==> src/rtl/rc4_ksa_shuffle.sv <==
// RC4 key-scheduling shuffle.
// Walks i over 0..255 and accumulates j = j + S[i] + key[i mod KEY_BYTES].
// On each step it swaps S[i] and S[j] through the working-memory arbiter.
// The S memory has a synchronous read with latency 1. Every read therefore
// uses an address cycle followed by a capture cycle, and one iteration takes
// seven cycles: RD_I, GET_I, RD_J, GET_J, WR_I, WR_J, NEXT.
module rc4_ksa_shuffle #(
  parameter int KEY_BYTES = 3
) (
  input  logic                   clk,
  input  logic                   reset,
  input  logic                   start,
  input  logic [8*KEY_BYTES-1:0] secret_key,
  input  logic [7:0]             q_s,
  output logic [7:0]             address,
  output logic [7:0]             data,
  output logic                   wren,
  output logic [1:0]             mem_sel,
  output logic                   busy,
  output logic                   done
);

  // Key index counter width; at least one bit even for a single-byte key.
  localparam int K_W = (KEY_BYTES > 1) ? $clog2(KEY_BYTES) : 1;
  localparam logic [K_W-1:0] K_LAST = K_W'(KEY_BYTES - 1);

  typedef enum logic [3:0] {
    IDLE,
    RD_I,
    GET_I,
    RD_J,
    GET_J,
    WR_I,
    WR_J,
    NEXT,
    DONE
  } state_t;

  state_t                   state, state_next;
  logic [7:0]               i, j, si, sj;
  logic [K_W-1:0]           k;
  logic [8*KEY_BYTES-1:0]   key_reg;
  logic [7:0]               key_byte;

  // The arbiter routes shuffle requests to the working S memory only.
  assign mem_sel = 2'b01;

  // Select key byte k from the captured key; byte 0 is the most significant byte.
  always_comb begin
    // NOTE: every signal assigned in a combinational block gets a default
    // first, so no path leaves it unassigned and no latch is inferred.
    key_byte = '0;
    for (int n = 0; n < KEY_BYTES; n++) begin
      if (k == K_W'(n)) key_byte = key_reg[8*(KEY_BYTES-n)-1 -: 8];
    end
  end

  // State register; reset aborts any run in progress.
  always_ff @(posedge clk or posedge reset) begin
    // NOTE: clocked state uses non-blocking assignments, so every register
    // samples values from before the edge, whatever order the statements are in.
    if (reset) state <= IDLE;
    else       state <= state_next;
  end

  // Next-state sequencing of the seven-cycle iteration and the done handshake.
  always_comb begin
    state_next = state;
    unique case (state)
      IDLE:    if (start) state_next = RD_I;
      RD_I:    state_next = GET_I;
      GET_I:   state_next = RD_J;
      RD_J:    state_next = GET_J;
      GET_J:   state_next = WR_I;
      WR_I:    state_next = WR_J;
      WR_J:    state_next = NEXT;
      NEXT:    state_next = (i == 8'hFF) ? DONE : RD_I;
      DONE:    if (!start) state_next = IDLE;
      default: state_next = IDLE;
    endcase
  end

  // Datapath registers: index counters, captured S values and the key copy.
  always_ff @(posedge clk or posedge reset) begin
    if (reset) begin
      i       <= '0;
      j       <= '0;
      k       <= '0;
      si      <= '0;
      sj      <= '0;
      key_reg <= '0;
    end else begin
      unique case (state)
        IDLE: begin
          if (start) begin
            key_reg <= secret_key;
            i       <= '0;
            j       <= '0;
            k       <= '0;
          end
        end
        GET_I: begin
          si <= q_s;
          // 8-bit wrap is intended: the sum is taken mod 256.
          j  <= j + q_s + key_byte;
        end
        GET_J: begin
          sj <= q_s;
        end
        NEXT: begin
          // i is not advanced past 255; the exit test ends the run instead.
          if (i != 8'hFF) begin
            i <= i + 8'd1;
            k <= (k == K_LAST) ? '0 : k + K_W'(1);
          end
        end
        default: ;
      endcase
    end
  end

  // Memory request and status outputs, decoded from the state and the registered indices.
  always_comb begin
    address = '0;
    data    = '0;
    wren    = 1'b0;
    busy    = 1'b1;
    done    = 1'b0;
    unique case (state)
      IDLE:  busy = 1'b0;
      RD_I:  address = i;
      GET_I: address = i;
      RD_J:  address = j;
      GET_J: address = j;
      WR_I: begin
        // When i == j the two writes land on the same address with the same value.
        address = i;
        data    = sj;
        wren    = 1'b1;
      end
      WR_J: begin
        address = j;
        data    = si;
        wren    = 1'b1;
      end
      NEXT:  ;
      DONE: begin
        busy = 1'b0;
        done = 1'b1;
      end
      default: busy = 1'b0;
    endcase
  end

endmodule

==> config.mk <==
export PLATFORM = ihp-sg13g2
export DESIGN_NAME = rc4_ksa_shuffle
export DESIGN_NICKNAME = d
export VERILOG_FILES = /design/src/rtl/rc4_ksa_shuffle.sv
export SDC_FILE = /design/constraint.sdc
export NUM_CORES = 1
export LEC_CHECK = 0
export BUFFER_PORTS_ARGS = -buffer_cell sg13g2_buf_2
export CORE_MARGIN = 22
export CORE_UTILIZATION = 25
export CTS_CLUSTER_SIZE = 6
export DETAILED_ROUTE_END_ITERATION = 16
export GPL_TIMING_DRIVEN = 0
export MAX_ROUTING_LAYER = Metal4
export PLACE_DENSITY_LB_ADDON = 0.15
export REMOVE_ABC_BUFFERS = 1
export SETUP_SLACK_MARGIN = 0.15
export SLEW_MARGIN = 15
export SYNTH_ARGS = -nofsm -noshare
export SYNTH_HDL_FRONTEND = slang
export SYNTH_SLANG_ARGS = --single-unit
==> constraint.sdc <==
create_clock -name clk -period 2.7 [get_ports clk]
set_input_delay 0 -clock clk [delete_from_list [all_inputs] [get_ports clk]]
set_output_delay 0 -clock clk [all_outputs]
set_load 0.1 [all_outputs]
# After elaboration in Yosys (flattened, before gate mapping)
# Cells that the tools add are included.
[totals]
ff_bits = 62
wordCells = 58
input_bits = 35
[classes]
n_mux = 20
eq_ne = 15
n_addsub = 4
reduce_logical = 12
[op_table]
columns = ["cell", "count"]
rows = [
  ["8-bit one-hot mux with 2 select lines", 4],
  ["8-bit two-way mux", 5],
  ["4-bit one-hot mux with 9 select lines", 1],
  ["8-bit adder", 2],
  ["4-bit by 3-bit equality test with 1-bit output (second input constant)", 4],
  ["4-bit two-way mux", 3],
  ["8-bit by 1-bit adder with 8-bit output (second input constant)", 1],
  ["4-bit by 2-bit equality test with 1-bit output (second input constant)", 2],
  ["8-bit equality test (second input constant)", 1],
  ["8-bit inequality test (second input constant)", 1],
  ["7-bit OR reduction", 1],
  ["2-bit two-way mux", 3],
  ["2-bit inequality test (second input constant)", 3],
  ["2-bit AND reduction", 3],
  ["3-bit OR reduction", 2],
  ["4-bit by 1-bit equality test with 1-bit output (second input constant)", 1],
  ["4-bit equality test (second input constant)", 1],
  ["4-bit zero test", 1],
  ["2-bit one-hot mux with 2 select lines", 1],
  ["2-bit nonzero test", 2],
  ["1-bit two-way mux", 3],
  ["3-bit AND reduction", 1],
  ["2-bit by 1-bit adder with 2-bit output (second input constant)", 1],
  ["2-bit by 1-bit equality test with 1-bit output (second input constant)", 1],
  ["other kinds (3)", 3],
]

# Depth between registers and ports, before layout
# Gate-level depths: netlist of the first run.
[depth]
word_depth = 6
depth_mapped = 15

# Worst setup path after synthesis of the first run
# No wires, ideal clock.
[synth_path]
path_kind = "reg2reg"
start = "register k[0]"
end = "register j[6]"
synth_period_minus_slack_ps = 1973
stages_incl_launch_ff = 14
setup_slack_ps = 727
setup_time_ps = 121
path_buffers = 2
t_arrival_ps = 1851
path_cell_list = "dfrbpq_1 buf_8 mux2_2 a221oi_1 and2_1 a221oi_1 a21o_2 and2_2 a221oi_1 buf_4 nand2_2 a221oi_1 nand4_1 nand3b_1"
[synth_via]
elab_chain_len = 6
[synth_lines]
columns = ["element", "line", "rtl"]
rows = [
  ["start: declaration", "41", "logic [K_W-1:0] k;"],
  ["start signal: assignment", "114", "k <= (k == K_LAST) ? '0 : k + K_W'(1);"],
  ["2-bit zero test", "54", "if (k == K_W'(n)) key_byte = key_reg[8*(KEY_BYTES-n)-1 -: 8];"],
  ["8-bit two-way mux (2 in a row)", "54", ""],
  ["8-bit two-way mux *", "54", ""],
  ["8-bit adder *", "105", "j <= j + q_s + key_byte;"],
  ["8-bit one-hot mux with 2 select lines *", "93", "unique case (state)"],
  ["end signal: assignment", "105", ""],
  ["end: declaration", "40", "logic [7:0] i, j, si, sj;"],
]
# Mark *: on every way between the ends. The rest lies on a longest branch, timed or not.
# A chain may end at the register's enable or synchronous reset.

# Worst setup path in the final report of the first run
# Ends and elaborated chain as after synthesis.

==> flow_summary_export.csv, run 1 <==
group,metric,value,unit
status,outcome,"complete, but fails checks",
status,violations,"max-fanout violations",
die,coreArea,26800,µm²
worst_setup_path,worst_setup_path_start_kind,"register",
logic_synthesis,synth_top_area_cell,"dfrbpq_1",
place,dpl.hpwl,12.4,mm
die,initial_core_util,25.6,%
route,drt_iter0_markers,112,
die,die_area,44000,µm²
global_routing,overflow,0,
sta,setup_viol,0,
route,wl_per_cell,29.0,µm
route,wl_metal4,93,µm
logic_synthesis,seq_area_frac_synth,44.3,%
route,via_count,3248,
global_routing,antenna_found_initial,0,
clock_tree,clk_latency,0.29,ns
worst_setup_path,worst-endpoint-arrival,2.59,ns
sta,clock.fmax,0.414,GHz
sta,hold_viol_final,0,
layout,nFillCells,1765,
place,place_area,7370,µm²
clock_tree,h-tree-depth,4,
worst_setup_path,critPathRequiredTime,2.87,ns
layout,drive_gt1_share,14.9,%
layout,stdcell_area,8710,µm²
sta,period_minus_slack,2.42,ns
route,drt-metal2-wl,8.15,mm
layout,largest_reg_flops,24,
worst_setup_path,endpoint_kind,"register",
route,ant_nets,0,
route,viasPerCell,5.96,
die,die_h,210,µm
logic_synthesis,yosysUniqueCellTypes,35,
sta,fin_tns_setup,0,ns
global_routing,grt_pass1_vias,3567,
power_and_ir_drop,power.density,343,nW/µm²
logic_synthesis,yosys_warnings,1,
clock_tree,cts_tree,"done",
logic_synthesis,ys_top_cells_by_count,"dfrbpq_1 (62), mux2_1 (46), nand2_1 (40)",
global_routing,grt_pass1_wl,24.5,mm
hold_path,hold_class,"input pin to register",
layout,syn2layout_area_growth,26.9,%
clock_tree,clkTransAtPathRegs,0.03,ns
sta,tightest_slew,0.494,ns
logic_synthesis,synth_cells,427,
die,fp-row-count,43,
clock_tree,cts.sink_count,62,
sta,grt_setup_unrepaired,"no",
route,finalWirelength,15.8,mm
sta,worst_clock_skew,0.00419,ns
logic_synthesis,synthTopCellsByArea,"dfrbpq_1 (44%), mux2_1 (12%), nand2_1 (4.2%), a22oi_1 (4.1%), o21ai_1 (3.7%)",
global_routing,grt_max_degree,17,
logic_synthesis,ys_seq_elements,62,
logic_synthesis,ys.flop_type,"dfrbpq_1",
logic_synthesis,yosysTopAreaCellShare,44.3,%
layout,final_nets,580,
route,wl_metal3,7.58,mm
sta,fanout_violations,1,
logic_synthesis,syn_area,6860,µm²
flow_run,cap_violations,0,
worst_setup_path,worst-path-max-fanout,8,
sta,timing.final.crit_share,89.5,%
worst_setup_path,crit_type,"register to register",
sta,slew_headroom,80.3,%
place,port_buffers,53,
global_routing,track_usage,6.92,%
clock_tree,cts_buffers,17,
clock_tree,cts-root-buf,"buf_8",
route,drc_errors,0,
logic_synthesis,synth.avg_cell_area,16.1,µm²
clock_tree,clk_path_buf_depth,2,
place,place_congestion,0.652,
die,fp.dieW,210,µm
power_and_ir_drop,ir_drop,0.00593,V
die,nWellTaps,0,
power_and_ir_drop,power_leakage,1190,nW
route,dr.pass1.iters,4,
layout,antennaDiodeCount,0,
sta,slew_viol_final,0,
logic_synthesis,synth.most_common_cell,"dfrbpq_1",
die,io_pins,56,
## path summary, 6_finish.rpt
path,end,depth (start not counted),from,slack [ns]
worst max-delay path,j[6],15,k[0],0.28
worst max register to register,j[6],15,k[0],0.28
worst min register to register,sj[2],2,sj[2],0.29
min in group asynchronous,key_reg[13],4,reset,0.28
max in group asynchronous,si[1],5,reset,2.01
worst min-delay path,si[3],3,q_s[3],0.03
## through the flow
step           setup slack (ns)  cells  hold WS (ns)  utilization (%)  total power (W)
6_report                  0.283    545        0.0313             32.4          0.00299
3_3_place_gp             0.0380    445         0.193             26.3          0.00172
3_5_place_dp             0.0355    489         0.194             27.5          0.00173
5_1_grt                   0.104    545        0.0408             32.4          0.00311
2_1_floorplan             0.495    392         0.111                -          0.00162
4_1_cts                   0.173    541        0.0169             32.3          0.00301
## critical path: stages, from the launching register on
cell      delay [ns]
dfrbpq_1        0.19
buf_2           0.16
mux2_2          0.22
a221oi_1        0.17
buf_2           0.13
and4_1          0.17
a221oi_1        0.05
buf_2           0.11
a21o_2          0.15
and2_2          0.11
a221oi_1        0.23
buf_2           0.17
a22oi_1         0.07
a221oi_1        0.15
nand4_1         0.16
nand3b_1        0.07
## cell type report
class	count	area [µm²]	share of cell area (%)
clock buffer	17	749	8.61
clock inverter	2	10.9	0.125
inverter	18	98.0	1.13
multi-input combinational	310	3420	39.3
sequential	62	3040	34.9
tie	2	14.5	0.167
timing repair buffer	134	1380	15.8
## layer usage
layer / up-vias / global-route usage, % / part of all wire [%]
Metal1: 1757 / - / -
Metal2: 1460 / 11.3 / 52
Metal3: 31 / 8.90 / 48
Metal4: 0 / 0 / 0.59
Metal5: - / - / 0
## where the power goes
part           internal, W  switching, W
Combinational     0.000191      0.000207
Clock             0.000887      0.000343
Sequential         0.00131     0.0000504
## kinds of logic (layout without fill, tap and decap cells)
group / after synthesis / count (layout) / synth area share (%)
simple gates: 143 / 143 / 17.6
compound gates: 96 / 96 / 14.7
other cells: 2 / 2 / 0.212
buf+inv: 53 / 171 / 5.69
flops: 62 / 62 / 44.3
xor+xnor: 24 / 24 / 5.08
mux: 47 / 47 / 12.5
## what timing repair did
item | CTS | global route
gates resized for setup | 2 | 3
setup buffers | 1 | 4
hold buffers | 32 | 0
pin swaps | 1 | 6
endpoints found under the setup margin | 2 | 2
endpoints found under the hold margin | 40 | 0
## layout by cell type (no fill, tap or decap), drive strengths merged, types with 3 or more instances in the layout
cell type | netlist | layout
and3 | 3 | 3
dfrbpq | 62 | 62
a221oi | 9 | 9
and2 | 15 | 15
xor2 | 7 | 7
a21oi | 22 | 22
inv | 18 | 20
a21o | 11 | 11
nand3 | 6 | 6
mux2 | 47 | 47
nor3 | 10 | 10
nand2 | 41 | 41
dlygate4sd3 | 0 | 32
or2 | 3 | 3
a22oi | 26 | 26
xnor2 | 17 | 17
buf | 35 | 119
o21ai | 28 | 28
nor2 | 33 | 33
nor2b | 11 | 11
nand2b | 13 | 13
No activity file was read; power rests on OpenSTA's default activity.
==> run 2, diff against run 1 <==
--- a/config.mk
+++ b/config.mk
@@ -5,6 +5,7 @@
 export SDC_FILE = /design/constraint.sdc
 export NUM_CORES = 1
 export LEC_CHECK = 0
+export ABC_AREA = 1
 export BUFFER_PORTS_ARGS = -buffer_cell sg13g2_buf_2
 export CORE_MARGIN = 22
 export CORE_UTILIZATION = 25
==> run 2 against run 1 <==
  * Clock skew about the same
  * Die area is 10% lower
  * Worst setup slack better by 0.57 ns
  * Largest power group unchanged
  * The run still ends with max-fanout violations unresolved
  * Synthesized cell count is 9.4% lower
  * Total power increased by 70%
  * Sequential cell count unchanged
  * Highest routed layer unchanged
  * Cell area fell by 9.4%
  * Sequential power increased by 44%
  * Critical path type is now register to primary output
==> flow_summary_export.csv, run 2 <==
group,metric,value,unit
place,dpl.hpwl,10.4,mm
layout,stdcell_area,7890,µm²
sta,timing.final.crit_share,68.5,%
global_routing,gr-usage-metal2,10.4,%
die,initial_core_util,25.6,%
layout,syn2layout_area_growth,31.7,%
logic_synthesis,ys_seq_elements,62,
global_routing,grt_pass1_vias,3201,
place,dp_slack,0.944,ns
logic_synthesis,synth.most_common_cell,"nand2_1",
clock_tree,cts_buffers,17,
global_routing,overflow,0,
flow_run,cap_violations,0,
power_and_ir_drop,power_leakage,1020,nW
logic_synthesis,synth_top_area_cell,"dfrbpq_1",
clock_tree,cts-root-buf,"buf_8",
die,die_area,39500,µm²
sta,worst_clock_skew,0.00396,ns
sta,fin_tns_setup,0,ns
sta,slew_viol_final,0,
worst_setup_path,critical-path-top-delay-family,"buffers and inverters",
logic_synthesis,ys.flop_type,"dfrbpq_1",
worst_setup_path,crit_type,"register to primary output",
place,place_area,6590,µm²
route,drt_iter0_markers,79,
layout,final_cell_mix,"nand2_1 (69), dfrbpq_1 (62), o21ai_1 (61), inv_1 (55), buf_2 (53)",
power_and_ir_drop,power.density,644,nW/µm²
worst_setup_path,cp_slowest_cell,"buf_2",
global_routing,use_metal3,8.67,%
clock_tree,clk_path_buf_depth,2,
worst_setup_path,critPathRequiredTime,2.70,ns
layout,nFillCells,1525,
route,via_count,2886,
sta,tightest_slew,0.469,ns
route,viasPerCell,5.67,
route,wl_per_cell,25.8,µm
clock_tree,cts_setup_buffers,0,
logic_synthesis,seq_area_frac_synth,50.7,%
global_routing,antenna_found_initial,0,
sta,hold_viol_final,0,
route,drc_errors,0,
layout,final_nets,544,
layout,largest_reg_flops,24,
worst_setup_path,slowest_delay,0.25,ns
global_routing,busiest_layer,"Metal2",
logic_synthesis,yosys_warnings,1,
route,finalWirelength,13.1,mm
die,fp.dieW,199,µm
route,ant_nets,0,
route,dr.pass1.iters,7,
layout,final_common_cell,"nand2_1",
clock_tree,cts_hold_buf,33,
logic_synthesis,synth_cells,387,
sta,setup_viol,0,
layout,final_util,33.8,%
power_and_ir_drop,ir_drop,0.00701,V
layout,antennaDiodeCount,0,
logic_synthesis,ys_top_cells_by_count,"nand2_1 (69), dfrbpq_1 (62), o21ai_1 (61)",
place,port_buffers,53,
global_routing,grt_util_metal4,0,%
sta,fanout_violations,1,
worst_setup_path,endpoint_kind,"primary output",
global_routing,track_usage,6.56,%
logic_synthesis,synth.avg_cell_area,15.5,µm²
worst_setup_path,critical_path_buf_inv_count,6,
sta,fin_ws,0.849,ns
sta,grt_setup_unrepaired,"no",
die,fp-row-count,40,
logic_synthesis,synthTopCellsByArea,"dfrbpq_1 (51%), o21ai_1 (9.2%), nand2_1 (8.4%), mux2_1 (6.4%), inv_1 (4.8%)",
clock_tree,clkTransAtPathRegs,0.03,ns
status,violations,"max-fanout violations",
logic_synthesis,yosysUniqueCellTypes,28,
global_routing,grt_max_degree,17,
sta,slew_headroom,81.3,%
clock_tree,ctsResizeCount,0,
global_routing,grt_pass1_wl,20.6,mm
status,outcome,"complete, but fails checks",
sta,fin_hold_ws,0.255,ns
worst_setup_path,worst_setup_path_start_kind,"register",
worst_setup_path,critPathMostFrequentCell,"inv_1",
sta,period_minus_slack,1.85,ns
worst_setup_path,worst-path-max-fanout,8,
logic_synthesis,syn_area,5990,µm²
clock_tree,cts.sink_count,62,
clock_tree,clk_latency,0.29,ns
layout,drive_gt1_share,17.5,%
clock_tree,cts_tree,"done",
die,coreArea,23400,µm²
sta,clock.fmax,0.540,GHz
worst_setup_path,worst-endpoint-arrival,1.85,ns
die,io_pins,56,
hold_path,hold_class,"input pin to register",
logic_synthesis,yosysTopAreaCellShare,50.7,%
place,place_congestion,0.626,
die,nWellTaps,0,
worst_setup_path,path_cells,"inv_1 > nor2_1 > inv_1 > nor3_2 > buf_1 > inv_1 > o21ai_1 > inv_1 > o21ai_1 > buf_2",
clock_tree,h-tree-depth,4,
die,die_h,199,µm
==> run 2: changes by cell type in the layout (fill, tap and decap cells not counted), moves of 8 or more <==
cell	before	now
mux2_1	46	21
and2_1	14	0
nand2_2	1	9
inv_1	20	55
a22oi_1	26	9
xnor2_1	17	6
nand2_1	40	69
a21o_1	10	1
o21ai_1	28	61
a221oi_1	9	0
buf_1	43	27
a21oi_1	22	8
nor2_1	33	14
==> run 2: path summary, 6_finish.rpt <==
check | from | end | slack (ns) | cells past startpoint
max | state[2] | address[7] | 0.85 | 10
min reg2reg | sj[4] | sj[4] | 0.28 | 2
max in group asynchronous | reset | k[1] | 1.85 | 6
min | secret_key[4] | key_reg[4] | 0.25 | 4
min in group asynchronous | reset | key_reg[2] | 0.27 | 4
max reg2reg | k[1] | j[7] | 0.95 | 16
==> run 2: cells by family (layout without fill, tap and decap cells) <==
family / after synthesis / in the layout / share of synthesized area [%]
AO/OA/AOI/OAI: 81 / 81 / 12.8
buffers and inverters: 65 / 187 / 6.36
flip-flops: 62 / 62 / 50.7
other: 2 / 2 / 0.242
AND/OR/NAND/NOR: 140 / 140 / 19.7
XOR/XNOR: 16 / 16 / 3.88
multiplexers: 21 / 21 / 6.36
==> run 2: metal layers <==
layer | wire length, µm | vias to the layer above | share of wire, %
Metal3 | 6640 | 22 | 51
Metal2 | 6450 | 1313 | 49
Metal1 | - | 1551 | -
Metal5 | 0 | - | 0
Metal4 | 52 | 0 | 0.40
==> run 2: power by group <==
group          switching (W)  internal [W]
clock network       0.000333      0.000887
registers           0.000145       0.00181
logic                0.00125      0.000657
==> run 2: worst register-to-register path, stage delays in order, from the launching register on <==
cell and delay (ns):
dfrbpq_1 0.25, nor2_2 0.07, buf_1 0.17, nand2_1 0.06, nand3_1 0.14, xnor2_1 0.15, nor2_2 0.11, a21oi_2 0.09
nand2_1 0.06, nand3_1 0.12, nand2_2 0.07, nand2_2 0.06, nand2_2 0.05, nand2_2 0.07, nand3_1 0.06, nand3_1 0.09
nand2_1 0.04
==> run 2: through the flow <==
stage / power, W / std cells
2_1_floorplan: 0.00341 / 377
3_3_place_gp: 0.00382 / 430
3_5_place_dp: 0.00386 / 457
4_1_cts: 0.00514 / 509
5_1_grt: 0.00539 / 509
6_report: 0.00508 / 509
==> run 2: area by class of cell <==
| class | count | area (µm²) | share of cell area [%] |
|---|---|---|---|
| Tie cell | 2 | 14.5 | 0.184 |
| Multi-Input combinational cell | 258 | 2560 | 32.4 |
| Timing Repair Buffer | 113 | 1220 | 15.4 |
| Sequential cell | 62 | 3040 | 38.5 |
| Clock buffer | 17 | 749 | 9.50 |
| Inverter | 55 | 307 | 3.89 |
| Clock inverter | 2 | 10.9 | 0.138 |
==> run 3, diff against run 2 <==
==> constraint.sdc (replaced) <==
create_clock -name clk -period 1.7 [get_ports clk]
set_input_delay 0 -clock clk [delete_from_list [all_inputs] [get_ports clk]]
set_output_delay 0 -clock clk [all_outputs]
set_load 0.1 [all_outputs]
==> run 3 against run 2 <==
  * The run still ends with max-fanout violations unresolved
  * Global-route usage grew 0.086 points
  * Total power rose by 68%
  * Register-to-register slack worse by 0.78 ns
  * Sequential cell count did not move
  * Wire length is 3.0% higher
  * Clock skew is essentially flat
  * Hold slack about the same
  * Worst setup slack worse by 0.68 ns
  * Clock-buffer cell count unchanged
  * Cell area grew 4.9%
  * Cell count grew 5.1%
  * Clock power up 59%
  * Critical endpoint is now j[7]
  * Largest cell class unchanged
==> flow_summary_export.csv, run 3 (synthesis gave the netlist of run 2 again) <==
group,metric,value,unit
sta,setup_viol,0,
layout,stdcell_count,535,
sta,grt_setup_unrepaired,"yes",
route,drt_iter0_markers,86,
worst_setup_path,critical-path-top-delay-family,"simple AND/OR/NAND/NOR gates",
worst_setup_path,worst_setup_path_start_kind,"register",
worst_setup_path,cp_slowest_cell,"dfrbpq_2",
worst_setup_path,path_cells,"nor2_2 > buf_8 > nand2_2 > nand3_1 > buf_4 > xnor2_1 > nor2_2 > a21oi_2 > nand2_2 > nand3_1 > nand2_2 > nand2_2 > nand2_2 > nand2_2 > nand2_2 > nand2_2 > nand3_1 > nand2_1",
sta,period_minus_slack,1.53,ns
worst_setup_path,startpoint,"k[0]",
power_and_ir_drop,ir_drop,0.0102,V
route,wl_metal4,59,µm
clock_tree,clk_latency,0.29,ns
layout,syn2layout_area_growth,38.2,%
clock_tree,cts_buffers,17,
hold_path,min_from,"secret_key[4]",
place,place_congestion,0.626,
layout,final_common_cell,"nand2_1",
sta,fanout_violations,1,
layout,final_nets,570,
clock_tree,h-tree-depth,4,
power_and_ir_drop,power_leakage,1000,nW
global_routing,antenna_found_initial,0,
clock_tree,cts.sink_count,62,
worst_setup_path,endpoint_kind,"register",
place,dp_slack,-0.0563,ns
route,dr.pass1.iters,7,
layout,final_cell_mix,"nand2_1 (64), o21ai_1 (61), dfrbpq_1 (58), inv_1 (51), buf_2 (49)",
worst_setup_path,reg2reg_from,"k[0]",
place,dpl.hpwl,10.4,mm
sta,timing.final.crit_share,90.1,%
worst_setup_path,worst-path-max-fanout,8,
clock_tree,clk_path_buf_depth,2,
sta,fin_ws,0.168,ns
clock_tree,clkTransAtPathRegs,0.03,ns
global_routing,grt_pass1_vias,3263,
worst_setup_path,critPathMostFrequentCell,"nand2_2",
die,fp-row-count,40,
route,wl_metal3,6.69,mm
worst_setup_path,critPathRequiredTime,1.87,ns
power_and_ir_drop,power.density,1030,nW/µm²
layout,final_util,35.4,%
global_routing,track_usage,6.65,%
sta,hold_viol_final,0,
sta,worst_clock_skew,0.00390,ns
layout,antennaDiodeCount,0,
global_routing,overflow,0,
worst_setup_path,crit_type,"register to register",
route,viasPerCell,5.53,
die,coreArea,23400,µm²
worst_setup_path,critical_path_buf_inv_count,2,
route,wl_per_cell,25.3,µm
status,outcome,"complete, but fails checks",
die,initial_core_util,25.6,%
die,fp.dieW,199,µm
flow_run,cap_violations,0,
route,drt-metal2-wl,6.79,mm
sta,slew_viol_final,0,
layout,largest_reg_flops,24,
layout,drive_gt1_share,21.3,%
status,violations,"max-fanout violations",
hold_path,hold_class,"input pin to register",
worst_setup_path,worst-endpoint-arrival,1.71,ns
place,placed_cells,457,
worst_setup_path,slowest_delay,0.21,ns
route,ant_nets,0,
route,via_count,2959,
clock_tree,cts-root-buf,"buf_8",
route,drc_errors,0,
die,die_area,39500,µm²
die,die_h,199,µm
place,port_buffers,53,
global_routing,grt_max_degree,17,
sta,tightest_slew,0.446,ns
clock_tree,cts_tree,"done",
global_routing,grt_pass1_wl,21.0,mm
sta,clock.fmax,0.653,GHz
die,io_pins,56,
route,finalWirelength,13.5,mm
sta,slew_headroom,82.2,%
die,nWellTaps,0,
## run 3: changes by cell type in the layout (fill, tap and decap cells not counted), moves of 5 or more
cell	delta
buf_1	+16
nand2_2	+5
buf_4	+7
buf_8	+7
nand2_1	-5
## run 3: what timing repair did
action | in CTS | in global routing
gates resized for setup | 26 | 12
endpoints found under the hold margin | 42 | 0
setup endpoints to repair | 13 | 37
pin swaps | 17 | 16
setup buffers | 14 | 12
hold buffers | 33 | 0
## run 3: layout make-up
cell class / instances / area, µm²
Tie cell: 2 / 14.5
Multi-Input combinational cell: 258 / 2580
Clock inverter: 2 / 10.9
Inverter: 55 / 314
Fill cell: 1511 / 15100
Clock buffer: 17 / 749
Timing Repair Buffer: 139 / 1560
Sequential cell: 62 / 3040
## run 3: tightest hold or removal path, stage by stage
cell and delay (ns):
dlygate4sd3_1 0.36, buf_2 0.08, nand2_1 0.04, o21ai_1 0.04
## run 3: final timing paths
check / end / slack, ns / cells after the start
setup / recovery: j[7] / 0.17 / 18
hold / removal: key_reg[4] / 0.25 / 4
setup reg to reg: j[7] / 0.17 / 18
hold reg to reg: sj[4] / 0.28 / 2
max in group asynchronous: k[1] / 0.84 / 6
min in group asynchronous: key_reg[2] / 0.27 / 4
## run 3: layer usage
metal,share of wire (%),up-vias,global-route usage (%)
Metal1,-,1601,-
Metal2,50,1339,10.7
Metal5,0,-,-
Metal4,0.44,0,0
Metal3,49,19,8.68
## run 3: stage by stage
step	power [W]	cell area (µm²)	hold slack, ns	TNS [ns]
after floorplan	0.00542	5910	0.0994	-0.0769
after global placement	0.00606	6400	0.170	-22.31
after detailed placement	0.00613	6590	0.172	-0.0937
after CTS	0.00848	8140	0.237	0
after global routing	0.00904	8280	0.241	0
final	0.00854	8280	0.254	0
## run 3: power breakdown
| group | switching (W) | internal (W) |
|---|---|---|
| clock | 0.000535 | 0.00141 |
| combinational | 0.00209 | 0.00138 |
| sequential | 0.000238 | 0.00289 |
| total | 0.00286 | 0.00568 |
